`config.mk`:
```
export PLATFORM = ihp-sg13g2
export DESIGN_NAME = dot_product_mac4_flat
export DESIGN_NICKNAME = d
export VERILOG_FILES = /design/src/rtl/mm_pkg.sv /design/src/rtl/dot_product_mac4_if.sv /design/src/rtl/shift_add_mul4.sv /design/src/rtl/dot_product_mac4.sv /design/src/flat_wrapper.sv
export SDC_FILE = /design/constraint.sdc
export NUM_CORES = 1
export LEC_CHECK = 0
export BUFFER_PORTS_ARGS = -buffer_cell sg13g2_buf_2
export CORE_MARGIN = 24
export CORE_UTILIZATION = 25
export CTS_BUF_LIST = sg13g2_buf_4
export DETAILED_ROUTE_END_ITERATION = 8
export GPL_TIMING_DRIVEN = 0
export MAX_ROUTING_LAYER = Metal4
export SLEW_MARGIN = 20
export SYNTH_ARGS = -nofsm -noshare
export SYNTH_HDL_FRONTEND = slang
export SYNTH_SLANG_ARGS = --single-unit
```
`constraint.sdc`:
```
create_clock -name clk -period 3 [get_ports clk]
set_input_delay 0.3 -clock clk [delete_from_list [all_inputs] [get_ports clk]]
set_output_delay 0.3 -clock clk [all_outputs]
set_load 0.01 [all_outputs]
```
`src/rtl/mm_pkg.sv`:
```
// Shared types and constants for the matrix-multiply datapath stages.
// Operand width is fixed; the accumulator width is a per-instance parameter.
package mm_pkg;

  localparam int OPND_W     = 4;
  localparam int PROD_W     = 2 * OPND_W;
  localparam int MUL_CYCLES = 4;
  localparam int CNT_W      = 2;

  typedef enum logic [1:0] {
    IDLE = 2'd0,
    MUL  = 2'd1,
    ACC  = 2'd2,
    OUT  = 2'd3
  } state_t;

  // 4-bit adder slice shared by every shift-add step; bit OPND_W is the carry.
  function automatic logic [OPND_W:0] slice_add(input logic [OPND_W-1:0] x,
                                                input logic [OPND_W-1:0] y);
    return {1'b0, x} + {1'b0, y};
  endfunction

endpackage

```
`src/rtl/dot_product_mac4_if.sv`:
```
// Operand-in / result-out handshake bundle for dot_product_mac4.
// master = operand source and result sink, slave = the MAC stage.
interface dot_product_mac4_if #(
  parameter int ACC_W = 12
);
  import mm_pkg::*;

  logic              in_valid;
  logic              in_ready;
  logic [OPND_W-1:0] in_a;
  logic [OPND_W-1:0] in_b;
  logic              in_last;
  logic              out_valid;
  logic              out_ready;
  logic [ACC_W-1:0]  out_data;
  logic              out_ovf;

  modport master (
    output in_valid, in_a, in_b, in_last, out_ready,
    input  in_ready, out_valid, out_data, out_ovf
  );

  modport slave (
    input  in_valid, in_a, in_b, in_last, out_ready,
    output in_ready, out_valid, out_data, out_ovf
  );

endinterface

```
`src/rtl/shift_add_mul4.sv`:
```
// 4x4 unsigned multiplier, one shift-add step per clock on a 4-bit adder slice.
// o_done strobes during the last step; o_prod is exact on the following cycle.
module shift_add_mul4
  import mm_pkg::*;
(
  input  logic              clk,
  input  logic              rst,
  input  logic              i_start,
  input  logic [OPND_W-1:0] i_a,
  input  logic [OPND_W-1:0] i_b,
  output logic              o_done,
  output logic [PROD_W-1:0] o_prod
);

  logic [OPND_W-1:0] r_a;
  logic [OPND_W-1:0] r_hi;
  logic [OPND_W-1:0] r_lo;
  logic [CNT_W-1:0]  r_cnt;
  logic              r_busy;
  logic [OPND_W:0]   w_sum;

  assign w_sum = slice_add(r_hi, r_lo[0] ? r_a : '0);

  always_ff @(posedge clk or posedge rst) begin
    if (rst) begin
      r_a    <= '0;
      r_hi   <= '0;
      r_lo   <= '0;
      r_cnt  <= '0;
      r_busy <= 1'b0;
    end else if (i_start) begin
      r_a    <= i_a;
      r_hi   <= '0;
      r_lo   <= i_b;
      r_cnt  <= '0;
      r_busy <= 1'b1;
    end else if (r_busy) begin
      // Carry lands in hi[3]; the consumed multiplier bit shifts out of lo.
      {r_hi, r_lo} <= {w_sum, r_lo[OPND_W-1:1]};
      r_cnt        <= r_cnt + 1'b1;
      if (r_cnt == CNT_W'(MUL_CYCLES - 1)) begin
        r_busy <= 1'b0;
      end
    end
  end

  assign o_done = r_busy && (r_cnt == CNT_W'(MUL_CYCLES - 1));
  assign o_prod = {r_hi, r_lo};

endmodule

```
`src/rtl/dot_product_mac4.sv`:
```
// Sequential multiply-accumulate stage: accumulates 4-bit operand products
// until a last-flagged pair, then offers the dot product downstream.
module dot_product_mac4
  import mm_pkg::*;
#(
  parameter int ACC_W = 12
) (
  input  logic               clk,
  input  logic               rst,
  dot_product_mac4_if.slave  bus
);

  state_t            r_state;
  state_t            w_state_nxt;
  logic              r_in_ready;
  logic              r_last;
  logic [ACC_W-1:0]  r_acc;
  logic              r_ovf;
  logic              r_out_valid;
  logic [ACC_W-1:0]  r_out_data;
  logic              r_out_ovf;

  logic              w_accept;
  logic              w_out_fire;
  logic              w_mul_done;
  logic [PROD_W-1:0] w_prod;
  logic [ACC_W:0]    w_acc_wide;
  logic [ACC_W-1:0]  w_acc_sum;
  logic              w_carry;

  // in_ready is registered and only ever high in IDLE.
  assign w_accept   = r_in_ready & bus.in_valid;
  assign w_out_fire = r_out_valid & bus.out_ready;

  shift_add_mul4 u_mul (
    .clk     (clk),
    .rst     (rst),
    .i_start (w_accept),
    .i_a     (bus.in_a),
    .i_b     (bus.in_b),
    .o_done  (w_mul_done),
    .o_prod  (w_prod)
  );

  assign w_acc_wide = {1'b0, r_acc} + {{(ACC_W + 1 - PROD_W){1'b0}}, w_prod};
  assign w_acc_sum  = w_acc_wide[ACC_W-1:0];
  assign w_carry    = w_acc_wide[ACC_W];

  always_ff @(posedge clk or posedge rst) begin
    if (rst) begin
      r_state <= IDLE;
    end else begin
      r_state <= w_state_nxt;
    end
  end

  always_comb begin
    w_state_nxt = r_state;
    case (r_state)
      IDLE:    if (w_accept)   w_state_nxt = MUL;
      MUL:     if (w_mul_done) w_state_nxt = ACC;
      ACC:     w_state_nxt = r_last ? OUT : IDLE;
      OUT:     if (w_out_fire) w_state_nxt = IDLE;
      default: w_state_nxt = IDLE;
    endcase
  end

  always_ff @(posedge clk or posedge rst) begin
    if (rst) begin
      r_in_ready  <= 1'b0;
      r_last      <= 1'b0;
      r_acc       <= '0;
      r_ovf       <= 1'b0;
      r_out_valid <= 1'b0;
      r_out_data  <= '0;
      r_out_ovf   <= 1'b0;
    end else begin
      r_in_ready <= (w_state_nxt == IDLE);
      if (w_accept) begin
        r_last <= bus.in_last;
      end
      if (r_state == ACC) begin
        r_acc <= w_acc_sum;
        r_ovf <= r_ovf | w_carry;
        if (r_last) begin
          r_out_valid <= 1'b1;
          r_out_data  <= w_acc_sum;
          r_out_ovf   <= r_ovf | w_carry;
        end
      end
      if (r_state == OUT && w_out_fire) begin
        r_acc       <= '0;
        r_ovf       <= 1'b0;
        r_out_valid <= 1'b0;
      end
    end
  end

  assign bus.in_ready  = r_in_ready;
  assign bus.out_valid = r_out_valid;
  assign bus.out_data  = r_out_data;
  assign bus.out_ovf   = r_out_ovf;

endmodule

```
`src/flat_wrapper.sv`:
```
// flat-port wrapper written by rule: the top's interface ports become plain ports
module dot_product_mac4_flat import mm_pkg::*;
#(
  parameter int ACC_W = 12
)
  (clk, rst, bus_in_valid, bus_in_a, bus_in_b, bus_in_last, bus_out_ready, bus_in_ready, bus_out_valid, bus_out_data, bus_out_ovf);
  dot_product_mac4_if #(.ACC_W(ACC_W)) bus_i ();
  input  logic clk;
  input  logic rst;
  input wire logic [$bits(bus_i.in_valid)-1:0] bus_in_valid;
  input wire logic [$bits(bus_i.in_a)-1:0] bus_in_a;
  input wire logic [$bits(bus_i.in_b)-1:0] bus_in_b;
  input wire logic [$bits(bus_i.in_last)-1:0] bus_in_last;
  input wire logic [$bits(bus_i.out_ready)-1:0] bus_out_ready;
  output wire logic [$bits(bus_i.in_ready)-1:0] bus_in_ready;
  output wire logic [$bits(bus_i.out_valid)-1:0] bus_out_valid;
  output wire logic [$bits(bus_i.out_data)-1:0] bus_out_data;
  output wire logic [$bits(bus_i.out_ovf)-1:0] bus_out_ovf;
  assign bus_i.in_valid = bus_in_valid;
  assign bus_i.in_a = bus_in_a;
  assign bus_i.in_b = bus_in_b;
  assign bus_i.in_last = bus_in_last;
  assign bus_i.out_ready = bus_out_ready;
  assign bus_in_ready = bus_i.in_ready;
  assign bus_out_valid = bus_i.out_valid;
  assign bus_out_data = bus_i.out_data;
  assign bus_out_ovf = bus_i.out_ovf;
  dot_product_mac4 #(.ACC_W(ACC_W)) u_core (.clk(clk), .rst(rst), .bus(bus_i));
endmodule
```
`ihp-sg13g2_excerpts/config.mk`:
```
# Some lines of ihp-sg13g2/config.mk
# The design's config.mk overrides what is set with ?=.
export DONT_USE_CELLS += \
sg13g2_lgcp_1 \
sg13g2_sighold \
sg13g2_slgcp_1 \
sg13g2_dfrbp_2
export MIN_ROUTING_LAYER    ?= Metal2
export MAX_ROUTING_LAYER    ?= Metal5
```
`ihp-sg13g2_excerpts/tech.lef`:
```
# Some lines of ihp-sg13g2/lef/sg13g2_tech.lef
LAYER Metal1
  TYPE ROUTING ;
  DIRECTION HORIZONTAL ;
  PITCH 0.42 ;
  WIDTH 0.16 ;
END Metal1
LAYER Metal2
  TYPE ROUTING ;
  DIRECTION VERTICAL ;
  PITCH 0.48 ;
  WIDTH 0.20 ;
END Metal2
LAYER Metal3
  TYPE ROUTING ;
  DIRECTION HORIZONTAL ;
  PITCH 0.42 ;
  WIDTH 0.20 ;
END Metal3
LAYER Metal4
  TYPE ROUTING ;
  DIRECTION VERTICAL ;
  PITCH 0.48 ;
  WIDTH 0.20 ;
END Metal4
LAYER Metal5
  TYPE ROUTING ;
  DIRECTION HORIZONTAL ;
  PITCH 0.42 ;
  WIDTH 0.20 ;
END Metal5
# Some lines of ihp-sg13g2/lef/sg13g2_stdcell.lef
SITE CoreSite
  CLASS CORE ;
  SIZE 0.48 BY 3.78 ;
END CoreSite
```
`ihp-sg13g2_excerpts/setRC.tcl`:
```
# Some lines of ihp-sg13g2/setRC.tcl
# Resistance in kohm and capacitance in pF, per um of wire. Final timing uses extracted values instead.
set_layer_rc -layer Metal2 -resistance 2.53519E-03 -capacitance 1.69121E-04
set_layer_rc -layer Metal3 -resistance 1.54329E-03 -capacitance 1.82832E-04
set_layer_rc -layer Metal4 -resistance 6.31424E-04 -capacitance 1.66454E-04
set_layer_rc -layer Metal5 -resistance 6.84051E-04 -capacitance 8.57431E-05
set_wire_rc -signal -resistance 2.07259E-03 -capacitance 1.73072E-04
set_wire_rc -clock -resistance 2.48603E-03 -capacitance 1.44812E-04
```
`ihp-sg13g2_excerpts/cells.lib`:
```
/* Excerpt of the cell library that the flow read, with its values unchanged. Cells: for some kinds
   of gate, the type with the most instances after synthesis of run 1. It also covers part of the
   worst setup path after layout of run 1. Delay tables are given for some arcs of that path.
   Further tables are examples, with their first few index points only. Other cells, attributes and
   tables are omitted. */
/* ihp-sg13g2/lib/sg13g2_stdcell_typ_1p20V_25C.lib */
library (sg13g2_stdcell_typ_1p20V_25C) {
  delay_model : table_lookup;
  capacitive_load_unit (1,pf);
  leakage_power_unit : "1pW";
  time_unit : "1ns";
  voltage_unit : "1V";
  nom_temperature : 25;
  nom_voltage : 1.2;
  operating_conditions (sg13g2_stdcell_typ_1p20V_25C) {
    process : 1;
    temperature : 25;
    voltage : 1.2;
  }
  power_lut_template (POWER_7x7ds1) {
    variable_1 : input_transition_time;
    variable_2 : total_output_net_capacitance;
  }
  lu_table_template (TIMING_DELAY_7x7ds1) {
    variable_1 : input_net_transition;
    variable_2 : total_output_net_capacitance;
  }
  power_lut_template (passive_POWER_7x1ds1) {
    variable_1 : input_transition_time;
  }
  cell (sg13g2_a21oi_1) {
    area : 9.072;
    cell_leakage_power : 114.477;
    pin (Y) {
      direction : "output";
      function : "!((A1*A2)+B1)";
      max_capacitance : 0.3;
    }
    pin (A1) {
      direction : "input";
      capacitance : 0.00301392;
    }
    pin (A2) {
      direction : "input";
      capacitance : 0.00304949;
    }
    pin (B1) {
      direction : "input";
      capacitance : 0.00287829;
    }
  }
  cell (sg13g2_dfrbpq_1) {
    area : 48.9888;
    cell_leakage_power : 510.516;
    pin (Q) {
      direction : "output";
      function : "IQ";
      max_capacitance : 0.3;
    }
    pin (CLK) {
      direction : "input";
      capacitance : 0.00276968;
      internal_power () {
        rise_power (passive_POWER_7x1ds1) {
          index_1 ("0.0186, 0.0966");
          values ( \
            "0.0110468, 0.0106605" \
          );
        }
      }
    }
    pin (D) {
      direction : "input";
      capacitance : 0.00141962;
    }
    pin (RESET_B) {
      direction : "input";
      capacitance : 0.00508666;
    }
    ff (IQ,IQN) {
      clear : "RESET_B'";
      clocked_on : "CLK";
      next_state : "D";
    }
  }
  cell (sg13g2_nand2_1) {
    area : 7.2576;
    cell_leakage_power : 81.2456;
    pin (Y) {
      direction : "output";
      function : "!(A*B)";
      max_capacitance : 0.3;
    }
    pin (A) {
      direction : "input";
      capacitance : 0.00288593;
    }
    pin (B) {
      direction : "input";
      capacitance : 0.00297812;
    }
  }
  cell (sg13g2_nand4_1) {
    area : 10.8864;
    pin (Y) {
      direction : "output";
      function : "!(A*B*C*D)";
      max_capacitance : 0.3;
      timing () {
        related_pin : "B";
        timing_sense : negative_unate;
        timing_type : combinational;
        cell_rise (TIMING_DELAY_7x7ds1) {
          index_1 ("0.0186, 0.0966, 0.174, 0.3294, 0.6408, 1.263, 2.5074");
          index_2 ("0.001, 0.0234, 0.039, 0.0648, 0.108, 0.18, 0.3");
          values ( \
            "0.0312434, 0.0946567, 0.137975, 0.210129, 0.329152, 0.528686, 0.860693", \
            "0.059887, 0.138172, 0.182566, 0.254297, 0.374038, 0.57377, 0.905449", \
            "0.0758231, 0.173476, 0.222421, 0.296577, 0.416669, 0.615867, 0.947887", \
            "0.0962333, 0.228698, 0.289446, 0.3749, 0.502147, 0.703886, 1.03609", \
            "0.121581, 0.309181, 0.391028, 0.501839, 0.654373, 0.874783, 1.21514", \
            "0.147528, 0.412491, 0.529128, 0.678987, 0.884307, 1.15649, 1.54115", \
            "0.16614, 0.536214, 0.705146, 0.924847, 1.20701, 1.57712, 2.06782" \
          );
        }
      }
    }
    pin (A) {
      direction : "input";
      capacitance : 0.00287103;
    }
    pin (B) {
      direction : "input";
      capacitance : 0.00301034;
    }
    pin (C) {
      direction : "input";
      capacitance : 0.00302907;
    }
    pin (D) {
      direction : "input";
      capacitance : 0.00299934;
    }
  }
  cell (sg13g2_nor2_1) {
    area : 7.2576;
    cell_leakage_power : 82.9235;
    pin (Y) {
      direction : "output";
      function : "!(A+B)";
      max_capacitance : 0.3;
    }
    pin (A) {
      direction : "input";
      capacitance : 0.00304068;
    }
    pin (B) {
      direction : "input";
      capacitance : 0.00291906;
    }
  }
  cell (sg13g2_o21ai_1) {
    area : 9.072;
    cell_leakage_power : 126.64;
    pin (Y) {
      direction : "output";
      function : "!((A1+A2)*B1)";
      max_capacitance : 0.3;
      timing () {
        related_pin : "A1";
        timing_sense : negative_unate;
        timing_type : combinational;
        cell_fall (TIMING_DELAY_7x7ds1) {
          index_1 ("0.0186, 0.0966, 0.174, 0.3294, 0.6408, 1.263, 2.5074");
          index_2 ("0.001, 0.0234, 0.039, 0.0648, 0.108, 0.18, 0.3");
          values ( \
            "0.0463427, 0.141384, 0.206096, 0.312835, 0.491527, 0.788969, 1.28459", \
            "0.0732122, 0.176555, 0.241735, 0.348663, 0.527427, 0.824863, 1.32033", \
            "0.089886, 0.206298, 0.274053, 0.382101, 0.560917, 0.858647, 1.35448", \
            "0.11147, 0.254549, 0.329951, 0.444608, 0.626838, 0.925009, 1.42063", \
            "0.137592, 0.328458, 0.419869, 0.550991, 0.749079, 1.05726, 1.55546", \
            "0.166737, 0.433131, 0.552685, 0.716619, 0.949946, 1.29328, 1.81636", \
            "0.199399, 0.565233, 0.732938, 0.954609, 1.25187, 1.66783, 2.264" \
          );
        }
      }
      internal_power () {
        related_pin : "B1";
        rise_power (POWER_7x7ds1) {
          index_1 ("0.0186, 0.0966, 0.174");
          index_2 ("0.001, 0.0234, 0.039");
          values ( \
            "0.00172614, 0.00224959, 0.00224182", \
            "0.00156982, 0.00200902, 0.00204874", \
            "0.00172095, 0.00186158, 0.00200056" \
          );
        }
      }
    }
    pin (A1) {
      direction : "input";
      capacitance : 0.00337155;
    }
    pin (A2) {
      direction : "input";
      capacitance : 0.0033406;
    }
    pin (B1) {
      direction : "input";
      capacitance : 0.00320963;
    }
  }
}
```
Cells and area after synthesis of run 1, for the excerpt's cell types.
Cells by type: nand2_1 (number 51, area of all instances 370.1 um^2); o21ai_1 (number 48, area of all instances 435.5 um^2); dfrbpq_1 (number 46, area of all instances 2253.5 um^2); nor2_1 (number 22, area of all instances 159.7 um^2); a21oi_1 (number 18, area of all instances 163.3 um^2); nand4_1 (number 5, area of all instances 54.4 um^2); other types (25) (number 131, area of all instances 1407.8 um^2); total (number 321, area of all instances 4844.3 um^2).

Worst setup path after layout of run 1, arc by arc. Loads are pin plus wire capacitance. Wire resistance can move a delay away from a plain table lookup.

Kind: register to register. Clock arrival at the launching flip-flop: 0.2290 ns.

Arc by arc: dfrbpq_1 (pins CLK->Q, edges rise->fall, wire delay to the input 0.0000 ns, input slew 0.0421 ns, fanout 1, output load 0.0041 pF, cell delay 0.1732 ns, output arrival 0.4022 ns); buf_2 (pins A->X, edges fall->fall, wire delay to the input 0.0000 ns, input slew 0.0228 ns, fanout 2, output load 0.0069 pF, cell delay 0.0709 ns, output arrival 0.4732 ns); buf_1 (pins A->X, edges fall->fall, wire delay to the input 0.0000 ns, input slew 0.0238 ns, fanout 8, output load 0.0360 pF, cell delay 0.1382 ns, output arrival 0.6114 ns); nand4_1 (pins B->Y, edges fall->rise, wire delay to the input 0.0000 ns, input slew 0.1166 ns, fanout 1, output load 0.0037 pF, cell delay 0.0740 ns, output arrival 0.6854 ns); and4_1 (pins D->X, edges rise->rise, wire delay to the input 0.0000 ns, input slew 0.0527 ns, fanout 3, output load 0.0127 pF, cell delay 0.1952 ns, output arrival 0.8806 ns); and3_2 (pins A->X, edges rise->rise, wire delay to the input 0.0002 ns, input slew 0.0743 ns, fanout 4, output load 0.0202 pF, cell delay 0.1740 ns, output arrival 1.0548 ns); nor2_2 (pins B->Y, edges rise->fall, wire delay to the input 0.0002 ns, input slew 0.0680 ns, fanout 2, output load 0.0118 pF, cell delay 0.0513 ns, output arrival 1.1064 ns); a221oi_1 (pins B1->Y, edges fall->rise, wire delay to the input 0.0001 ns, input slew 0.0441 ns, fanout 5, output load 0.0262 pF, cell delay 0.3303 ns, output arrival 1.4368 ns); buf_2 (pins A->X, edges rise->rise, wire delay to the input 0.0007 ns, input slew 0.3791 ns, fanout 3, output load 0.0113 pF, cell delay 0.1781 ns, output arrival 1.6157 ns); buf_1 (pins A->X, edges rise->rise, wire delay to the input 0.0000 ns, input slew 0.0478 ns, fanout 8, output load 0.0392 pF, cell delay 0.1718 ns, output arrival 1.7875 ns); o21ai_1 (pins A1->Y, edges rise->fall, wire delay to the input 0.0005 ns, input slew 0.1647 ns, fanout 2, output load 0.0082 pF, cell delay 0.1247 ns, output arrival 1.9128 ns); o21ai_1 (pins A2->Y, edges fall->rise, wire delay to the input 0.0001 ns, input slew 0.0846 ns, fanout 1, output load 0.0016 pF, cell delay 0.0875 ns, output arrival 2.0004 ns).

Arrival time: 2.0004 ns. Data required time: 3.1055 ns. Path slack: 1.1051 ns.

==> summary.txt, run 1 <==
sw power - 0.000751 W
Storage cell area - 2250 um^2
wire per inst - 25.0 um
drt initial violations - 98
fmax - 0.528 GHz
CP arrival - 2.00 ns
largest net degree at the start of global routing - 9
I/O Pins - 28
drt pass-1 iters - 4
maxcap violations - 0
Max IR drop VDD - 4.29 mV
Synth top cells by count - nand2_1 (51), o21ai_1 (48), dfrbpq_1 (46)
Mapped Cells - 321
gr usage total - 0.0515
Clock Path Buffers - 2
CTS Root Cell - buf_4
worst hold path type - in2reg
number of global-route vias before repair - 2,427
Clock Power Share - 0.102
# port buffers - 27
RR Endpoint - u_core.r_acc[8]
shortest period the worst path allows - 1.89 ns
Rows - 36
Crit. End Element - register
Post-Place Cells - 369
antenna violations before repair - 0
top cell type by total area after synthesis - dfrbpq_1
skew final - 0.00589 ns
worst r2r src - u_core.u_mul.r_lo[1]
Clock Sinks - 46
Core ar. - 18,900 um^2
setup_tns - 0 ns
Hold Path Depth - 3
synth top area cells - dfrbpq_1 (47%), o21ai_1 (9.0%), nand2_1 (7.6%)
Seq/Total Area, Yosys - 0.465
Hold Path End - u_core.u_mul.r_lo[1]
Main synth FF type - dfrbpq_1
top-count cell post-synth - nand2_1
Worst-path clk slew - 0.04 ns
Final Instance Count excl. Fillers - 380
Slew Limit Fails - 0
final worst-path cycle share - 0.632
Setup Fix Bufs, Post-CTS - 0
Tap Count - 0
cts hold-fix bufs - 0
fill count - 1,307
post-CTS sizing - 0
status - finished, final reports clean
Logic pwr share - 0.339
chip height - 187 um
RePlAce Congestion - 0.573
synth unique cells - 31
Area after DPL - 5240 um^2
slowest stage cell, crit path - a221oi_1
Inserted Diodes - 0
R2R setup slack - 1.11 ns
# DRC - 0
share of cells above drive strength 1 - 0.116
CP max stage delay - 0.33 ns
CTS tree - built
setup violators final - 0
die area - 35,000 um^2
Flop pwr share - 0.559
max-fanout violation count - 0
Syn Std Cell Area - 4840 um^2
initial core utilization - 0.256
peak fanout along the critical path - 8
LEAKAGE - 862 nW
Syn Nets - 334
first-pass GRT wire length - 15,200 um
Avg Inst Size Synth - 15.1 um^2
Slew headroom - 0.849
remaining global-route overflow - 0
Int Pwr - 0.00165 W
fin nets - 393
CP Class - reg2reg
vias after detailed routing - 2,398
die width - 187 um
share of the synthesized area in the top cell type - 0.465
Multi-input gate area - 2380 um^2
vias per cell - 6.31
Worst Tran Pin Value - 0.379 ns
PD cells - 446 nW/um^2
DP HPWL - 7490 um
unrepaired setup endpoints after global routing - no
FF-to-FF path depth - 11
final hold viol count - 0
CP startpoint kind - register
Synthesis Warnings - 1
cts bufs inserted - 9
synthesis-to-layout area growth - 11.1%
# H-tree levels - 3
worst endpoint required time - 3.11 ns
final instance area - 5380 um^2
register bit total from synthesis - 46
Worst-Skew Late Latency - 0.23 ns
WL final - 9490 um
crit-path cells - buf_2 > buf_1 > nand4_1 > and4_1 > and3_2 > nor2_2 > a221oi_1 > buf_2 > buf_1 > o21ai_1 > o21ai_1
Sw Ratio - 0.313
Hold Path Origin - bus_in_b[1]
Routed Antenna Nets - 0
## cell usage in the layout, fill, tap and decap left out, types with 2 or more instances in the layout
cell type / instances
nand4_1: 5
xor2_1: 7
mux2_1: 5
or2_1: 3
nor2_2: 2
nor3_1: 8
dfrbpq_1: 46
or4_1: 5
nand3_1: 14
a21oi_1: 18
or3_1: 5
nor2b_1: 2
inv_1: 16
xnor2_1: 12
a221oi_1: 3
buf_4: 9
buf_1: 33
nor2_1: 22
buf_2: 30
nor4_1: 4
nand2_1: 51
a21o_1: 8
and2_1: 12
o21ai_1: 48
a22oi_1: 5
## area by class of cell
class	count	share of cell area
Buffer	16	0.0256
Clock buffer	9	0.0243
Clock inverter	2	0.00202
Inverter	14	0.0142
Multi-Input combinational cell	245	0.442
Sequential cell	46	0.419
Timing Repair Buffer	48	0.0738
## cells by family (layout without fill, tap and decap cells)
logic type                Yosys count  count (layout)  synth area share
muxes                               5               5            0.0187
AOI/OAI and AO/OA                  82              82             0.165
and+or+nand+nor                   139             139             0.250
xor gates and xnor gates           19              19            0.0569
DFF                                46              46             0.465
buffers and inverters              30              89            0.0442
## per-stage QoR
| stage | total power [W] | setup slack [ns] | hold WS (ns) | util |
|---|---|---|---|---|
| global placement | 0.00212 | 1.28 | 0.274 | 0.269 |
| global route | 0.00257 | 0.934 | 0.204 | 0.284 |
| CTS | 0.00242 | 1.09 | 0.215 | 0.284 |
| detailed placement | 0.00217 | 1.09 | 0.277 | 0.277 |
| finish | 0.00240 | 1.11 | 0.226 | 0.284 |
| floorplan | 0.00190 | 1.56 | 0.271 | - |
## power by group through the flow
stage	registers [W]	logic, W	clock network, W
floorplan	0.00133	0.000569	0
global placement	0.00134	0.000775	0
detailed placement	0.00135	0.000815	0
CTS	0.00134	0.000819	0.000255
global route	0.00137	0.000920	0.000279
finish	0.00134	0.000814	0.000245
## critical path, delay by kind of cell, from the launching register on
kind | cells | cell delay (ns)
buf+inv | 4 | 0.56
compound gates | 3 | 0.54
simple gates | 4 | 0.49
flops | 1 | 0.17
## flip-flops by register name, indices dropped and copies added, names as in the netlist
register              count
u_core.u_mul.r_lo         4
u_core.r_last             1
u_core.u_mul.r_a          4
u_core.bus.in_ready       1
u_core.r_state            2
u_core.r_ovf              1
u_core.u_mul.r_busy       1
u_core.u_mul.r_hi         4
u_core.bus.out_data      12
u_core.u_mul.r_cnt        2
u_core.bus.out_ovf        1
u_core.r_acc             12
u_core.bus.out_valid      1
## worst max path at each step
stage | startpoint | endpoint | slack, ns | depth (start not counted)
4_1_cts | u_core.u_mul.r_lo[1] | u_core.bus.out_data[8] | 1.09 | 11
3_5_place_dp | u_core.u_mul.r_lo[1] | u_core.r_acc[8] | 1.09 | 11
5_1_grt | u_core.u_mul.r_lo[1] | u_core.bus.out_data[8] | 0.93 | 11
2_1_floorplan | u_core.u_mul.r_lo[0] | u_core.r_acc[8] | 1.56 | 9
6_report | u_core.u_mul.r_lo[1] | u_core.r_acc[8] | 1.11 | 11
3_3_place_gp | rst | u_core.u_mul.r_a[1] | 1.28 | 2
## layer usage
layer / GRT usage / vias to the layer above / routed length (um)
Metal3: 0.0635 / 39 / 4490
Metal4: 0 / 0 / 139
Metal1: - / 1273 / -
Metal2: 0.0876 / 1086 / 4860
Metal5: - / - / 0
Note: power is estimated with default switching activity, not from simulation.
==> run 2, diff against run 1 <==
==> constraint.sdc (replaced) <==
create_clock -name clk -period 1.9 [get_ports clk]
set_input_delay 0.19 -clock clk [delete_from_list [all_inputs] [get_ports clk]]
set_output_delay 0.19 -clock clk [all_outputs]
set_load 0.01 [all_outputs]
==> summary.txt, run 2 (same netlist as run 1, synthesis figures left out) <==
status - finished, final reports clean
setup_tns - 0 ns (unchanged)
drt pass-1 iters - 4 (unchanged)
WL final - 9520 um (+0.32%)
Worst Tran Pin Value - 0.317 ns (-0.0624 ns)
Inserted Diodes - 0 (unchanged)
PD cells - 702 nW/um^2 (+58%)
post-CTS sizing - 0 (unchanged)
CTS Root Cell - buf_4
Hold Path End - u_core.u_mul.r_lo[1]
gr usage total - 0.0518 (+0.000303)
Core ar. - 18,900 um^2 (unchanged)
skew final - 0.00586 ns (-0.0000249 ns)
drt initial violations - 102 (+4.1%)
wire per inst - 24.9 um (-0.21%)
CTS tree - built
setup violators final - 0 (unchanged)
CP startpoint kind - register
Max IR drop VDD - 6.77 mV (+58%)
max-fanout violation count - 0 (unchanged)
fin nets - 395 (+0.51%)
CP Class - reg2reg
worst hold path type - in2reg
# DRC - 0 (unchanged)
number of global-route vias before repair - 2,438 (+0.45%)
Hold Path Origin - bus_in_b[1]
fin worst setup slack - 0.170 ns (-0.935 ns)
vias after detailed routing - 2,405 (+0.29%)
final instance area - 5400 um^2 (+0.30%)
largest net degree at the start of global routing - 9 (unchanged)
antenna violations before repair - 0 (unchanged)
final worst-path cycle share - 0.911 (+0.279)
CP arrival - 1.83 ns (-0.17 ns)
FF-to-FF path depth - 12 (+1)
Slew headroom - 0.874 (+0.0249)
worst r2r src - u_core.u_mul.r_lo[1]
DP Worst Slack - -0.00793 ns (-1.10 ns)
Routed Antenna Nets - 0 (unchanged)
I/O Pins - 28 (unchanged)
Rows - 36 (unchanged)
Worst-Skew Late Latency - 0.23 ns (about the same)
DP HPWL - 7490 um (unchanged)
chip height - 187 um (unchanged)
LEAKAGE - 861 nW (-0.11%)
Setup Fix Bufs, Post-CTS - 2 (+2)
commonest cells after routing, fill and taps aside - nand2_1 (51), o21ai_1 (48), dfrbpq_1 (46)
most common library cell in the layout ignoring fill and taps - nand2_1
unrepaired setup endpoints after global routing - no
share of cells above drive strength 1 - 0.118 (+0.00201)
die area - 35,000 um^2 (unchanged)
# port buffers - 27 (unchanged)
vias per cell - 6.30 (-0.23%)
final hold viol count - 0 (unchanged)
worst endpoint required time - 2.00 ns (-1.11 ns)
Metal4 wire len - 105 um (-24%)
peak fanout along the critical path - 8 (unchanged)
Crit. End Element - register
Tap Count - 0 (unchanged)
RR Endpoint - u_core.bus.out_data[8]
Worst-path clk slew - 0.04 ns (about the same)
R2R setup slack - 0.17 ns (-0.94 ns)
remaining global-route overflow - 0 (unchanged)
Overall Power - 0.00379 W (+58%)
Metal2 wire length - 4890 um (+0.66%)
Slew Limit Fails - 0 (unchanged)
Area after DPL - 5240 um^2 (unchanged)
die width - 187 um (unchanged)
# H-tree levels - 3 (unchanged)
Routed Metal3 length - 4530 um (+0.71%)
Clock Sinks - 46 (unchanged)
cts bufs inserted - 9 (unchanged)
RePlAce Congestion - 0.573 (unchanged)
initial core utilization - 0.256 (unchanged)
cts hold-fix bufs - 0 (unchanged)
first-pass GRT wire length - 15,300 um (+0.66%)
Hold Path Depth - 3 (unchanged)
maxcap violations - 0 (unchanged)
fmax - 0.578 GHz (+9.5%)
Clock Path Buffers - 2 (unchanged)
synthesis-to-layout area growth - 11.5%
shortest period the worst path allows - 1.73 ns (-0.165 ns)
==> run 2: cell count changes in the layout (fill, tap and decap cells not counted), sizes merged <==
cell  before  now
buf       73   75
==> run 2: area by class of cell <==
class,instances,area (um^2)
inverters,14,76.2
repair buffers,50,414
flip-flops and latches,46,2250
fillers,1307,13500
clock inverters,2,10.9
clock buffers,9,131
multi-input cells,245,2380
plain buffers,16,138
==> run 2: power by group <==
| part | internal, W | switching [W] |
|---|---|---|
| registers | 0.00187 | 0.000242 |
| clock network | 0.000177 | 0.000209 |
| logic | 0.000551 | 0.000738 |
==> run 2: how the worst max path moves through the flow <==
stage | startpoint | end | slack, ns | cells after the start
finish | u_core.u_mul.r_lo[1] | u_core.bus.out_data[8] | 0.17 | 12
CTS | u_core.u_mul.r_lo[1] | u_core.bus.out_data[8] | 0.18 | 12
global placement | u_core.u_mul.r_lo[0] | u_core.r_acc[8] | 0.18 | 9
global route | u_core.u_mul.r_lo[1] | u_core.bus.out_data[8] | 0.02 | 12
floorplan | u_core.u_mul.r_lo[0] | u_core.r_acc[8] | 0.46 | 9
detailed placement | u_core.u_mul.r_lo[1] | u_core.r_acc[8] | -0.008 | 11
==> run 2: critical path: stages (launching register included) <==
cell      delay (ns)
dfrbpq_1        0.17
buf_2           0.07
buf_1           0.14
nand4_1         0.07
and4_1          0.20
and3_2          0.17
nor2_2          0.05
a221oi_1        0.14
buf_2           0.12
buf_2           0.09
buf_1           0.17
o21ai_1         0.11
o21ai_1         0.10
==> run 2: stage by stage <==
step	hold WS (ns)	std cells	util
CTS	0.105	382	0.285
global route	0.0939	382	0.285
floorplan	0.271	321	-
finish	0.117	382	0.285
global placement	0.274	348	0.269
detailed placement	0.277	369	0.277
==> run 2: layer usage <==
metal | global-route usage | up-vias | share of wire
Metal1 | - | 1277 | -
Metal2 | 0.0885 | 1092 | 0.51
Metal3 | 0.0635 | 36 | 0.48
Metal4 | 0 | 0 | 0.011
Metal5 | - | - | 0
==> run 3, diff against run 2 <==
--- a/config.mk
+++ b/config.mk
@@ -5,6 +5,7 @@
 export SDC_FILE = /design/constraint.sdc
 export NUM_CORES = 1
 export LEC_CHECK = 0
+export ABC_AREA = 1
 export BUFFER_PORTS_ARGS = -buffer_cell sg13g2_buf_2
 export CORE_MARGIN = 24
 export CORE_UTILIZATION = 25
==> summary.txt, run 3 <==
status - finished, final reports clean
synthesis-to-layout area growth - 11.6%
fin worst setup slack - 0.378 ns (+0.208 ns)
fin nets - 322 (-18%)
CP arrival - 1.63 ns (-0.20 ns)
Synthesis Warnings - 1 (unchanged)
Clock Sinks - 46 (unchanged)
Mapped Cells - 259 (-19%)
CP most frequent cell - nand2_2
# DRC - 0 (unchanged)
most common library cell in the layout ignoring fill and taps - nand2_1
vias after detailed routing - 1,806 (-25%)
largest net degree at the start of global routing - 9 (unchanged)
Setup Fix Bufs, Post-CTS - 0 (-2)
hold slack - 0.135 ns (+0.0187 ns)
synth unique cells - 21 (-32%)
I/O Pins - 28 (unchanged)
Top Metal Used - Metal4
post-CTS sizing - 0 (unchanged)
Avg Inst Size Synth - 15.8 um^2 (+4.6%)
WL final - 7090 um (-26%)
Clock Power Share - 0.112 (+0.010)
DP HPWL - 5650 um (-25%)
skew final - 0.00645 ns (+0.000588 ns)
Overall Power - 0.00345 W (-9.0%)
kind of cell adding the most delay to the critical path - simple AND/OR/NAND/NOR gates
number of global-route vias before repair - 1,810 (-26%)
Rows - 33 (-8.3%)
CP Class - reg2reg
Metal2 wire length - 3230 um (-34%)
fmax - 0.657 GHz (+14%)
vias per cell - 5.84 (-7.2%)
crit-path cells - nand2_2 > o21ai_1 > nand2_1 > nand2_2 > nand2_2 > nand2_2 > nand3_1 > nand2_1 > nand2_2 > nand2_2 > nand4_1 > nand2_1 > nand3_1 > nand2_1
Flop pwr share - 0.594 (+0.036)
cts bufs inserted - 9 (unchanged)
Slew headroom - 0.880 (+0.00644)
drt initial violations - 98 (-3.9%)
shortest period the worst path allows - 1.52 ns (-0.208 ns)
Sw Ratio - 0.282 (-0.0319)
slowest stage cell, crit path - dfrbpq_1
Seq/Total Area, Yosys - 0.551 (+0.0859)
LEAKAGE - 729 nW (-15%)
setup_tns - 0 ns (unchanged)
Logic pwr share - 0.295 (-0.045)
Metal4 wire len - 139 um (+32%)
CTS tree - built
Area after DPL - 4420 um^2 (-16%)
Hold Path Depth - 3 (unchanged)
top-count cell post-synth - nand2_1
final worst-path cycle share - 0.801 (-0.110)
setup violators final - 0 (unchanged)
Max IR drop VDD - 5.52 mV (-18%)
stages on the worst setup path - 14 (+2)
Synth top cells by count - nand2_1 (47), dfrbpq_1 (46), inv_1 (39)
final instance area - 4560 um^2 (-15%)
worst endpoint required time - 2.01 ns (about the same)
share of cells above drive strength 1 - 0.146 (+0.0278)
final hold viol count - 0 (unchanged)
wire per inst - 22.9 um (-7.9%)
remaining global-route overflow - 0 (unchanged)
unrepaired setup endpoints after global routing - no
Slew Limit Fails - 0 (unchanged)
Worst Tran Pin Value - 0.301 ns (-0.0162 ns)
register bit total from synthesis - 46 (unchanged)
# H-tree levels - 3 (unchanged)
Buf+Inv Stages, Crit Path - 0 (-5)
FF-to-FF path depth - 14 (+2)
top cell type by total area after synthesis - dfrbpq_1
worst hold path type - in2reg
share of the synthesized area in the top cell type - 0.551 (+0.0859)
Inserted Diodes - 0 (unchanged)
drt pass-1 iters - 4 (unchanged)
Worst-Skew Late Latency - 0.23 ns (about the same)
Routed Metal3 length - 3720 um (-18%)
die width - 176 um (-6.0%)
# port buffers - 27 (unchanged)
Core ar. - 15,900 um^2 (-16%)
max-fanout violation count - 0 (unchanged)
Syn Nets - 272 (-19%)
Int Pwr - 0.00248 W (-4.7%)
die area - 30,900 um^2 (-12%)
Tap Count - 0 (unchanged)
Routed Antenna Nets - 0 (unchanged)
cts hold-fix bufs - 0 (unchanged)
PD cells - 756 nW/um^2 (+7.7%)
Crit. End Element - register
peak fanout along the critical path - 6 (-2)
fill count - 1,063 (-19%)
first-pass GRT wire length - 11,000 um (-28%)
synth top area cells - dfrbpq_1 (55%), nand2_1 (8.3%), o21ai_1 (6.9%)
Clock Path Buffers - 2 (unchanged)
commonest cells after routing, fill and taps aside - nand2_1 (47), dfrbpq_1 (46), inv_1 (41)
maxcap violations - 0 (unchanged)
antenna violations before repair - 0 (unchanged)
Worst-path clk slew - 0.04 ns (about the same)
gr usage total - 0.0449 (-0.00694)
Main synth FF type - dfrbpq_1
DP Worst Slack - 0.384 ns (+0.392 ns)
Syn Std Cell Area - 4090 um^2 (-16%)
sw power - 0.000972 W (-18%)
CTS Root Cell - buf_4
CP max stage delay - 0.26 ns (+0.06 ns)
CP startpoint kind - register
initial core utilization - 0.257 (+0.00103)
chip height - 176 um (-6.0%)
RePlAce Congestion - 0.598 (+4.4%)
==> run 3: cell type report <==
class / count / area, um^2 / area share
flip-flops and latches: 46 / 2250 / 0.494
multi-input cells: 171 / 1600 / 0.350
plain buffers: 3 / 25.4 / 0.00557
repair buffers: 39 / 332 / 0.0728
clock inverters: 2 / 10.9 / 0.00239
inverters: 39 / 212 / 0.0465
clock buffers: 9 / 131 / 0.0286
==> run 3: worst paths after layout <==
check                                            start  slack, ns                       to
worst max-delay path              u_core.u_mul.r_lo[0]       0.38  u_core.bus.out_data[11]
worst min-delay path                       bus_in_a[0]       0.14      u_core.u_mul.r_a[0]
worst max register to register    u_core.u_mul.r_lo[0]       0.38  u_core.bus.out_data[11]
worst min register to register  u_core.bus.out_data[5]       0.29   u_core.bus.out_data[5]
max in group asynchronous                          rst       1.23      u_core.bus.in_ready
min in group asynchronous                          rst       0.34          u_core.r_acc[2]
==> run 3: stage by stage <==
stage / util / instances
floorplan: - / 259
global placement: 0.272 / 286
detailed placement: 0.278 / 298
CTS: 0.287 / 309
global route: 0.287 / 309
finish: 0.287 / 309
==> run 3: cells by family (layout without fill, tap and decap cells) <==
group           Yosys count  after routing  share of synthesized area
xor+xnor                 12             12                     0.0426
compound gates           54             54                      0.123
flops                    46             46                      0.551
simple gates             98             98                      0.194
buf+inv                  42             92                     0.0581
mux                       7              7                     0.0311
==> run 3: tightest hold or removal path: stages <==
cell and delay, ns:
buf_2 0.06, nor2_1 0.06, a21oi_1 0.03
==> run 3: per-layer routing <==
layer	GRT usage	vias up
Metal1	-	970
Metal2	0.0671	809
Metal3	0.0624	27
Metal5	-	-
Metal4	0	0
==> run 3: power groups by stage <==
| stage | clock network (W) | logic [W] | registers (W) |
|---|---|---|---|
| 2_1_floorplan | 0 | 0.000719 | 0.00205 |
| 3_3_place_gp | 0 | 0.000998 | 0.00206 |
| 3_5_place_dp | 0 | 0.00103 | 0.00207 |
| 4_1_cts | 0.000394 | 0.00104 | 0.00205 |
| 5_1_grt | 0.000430 | 0.00115 | 0.00209 |
| 6_report | 0.000385 | 0.00102 | 0.00205 |
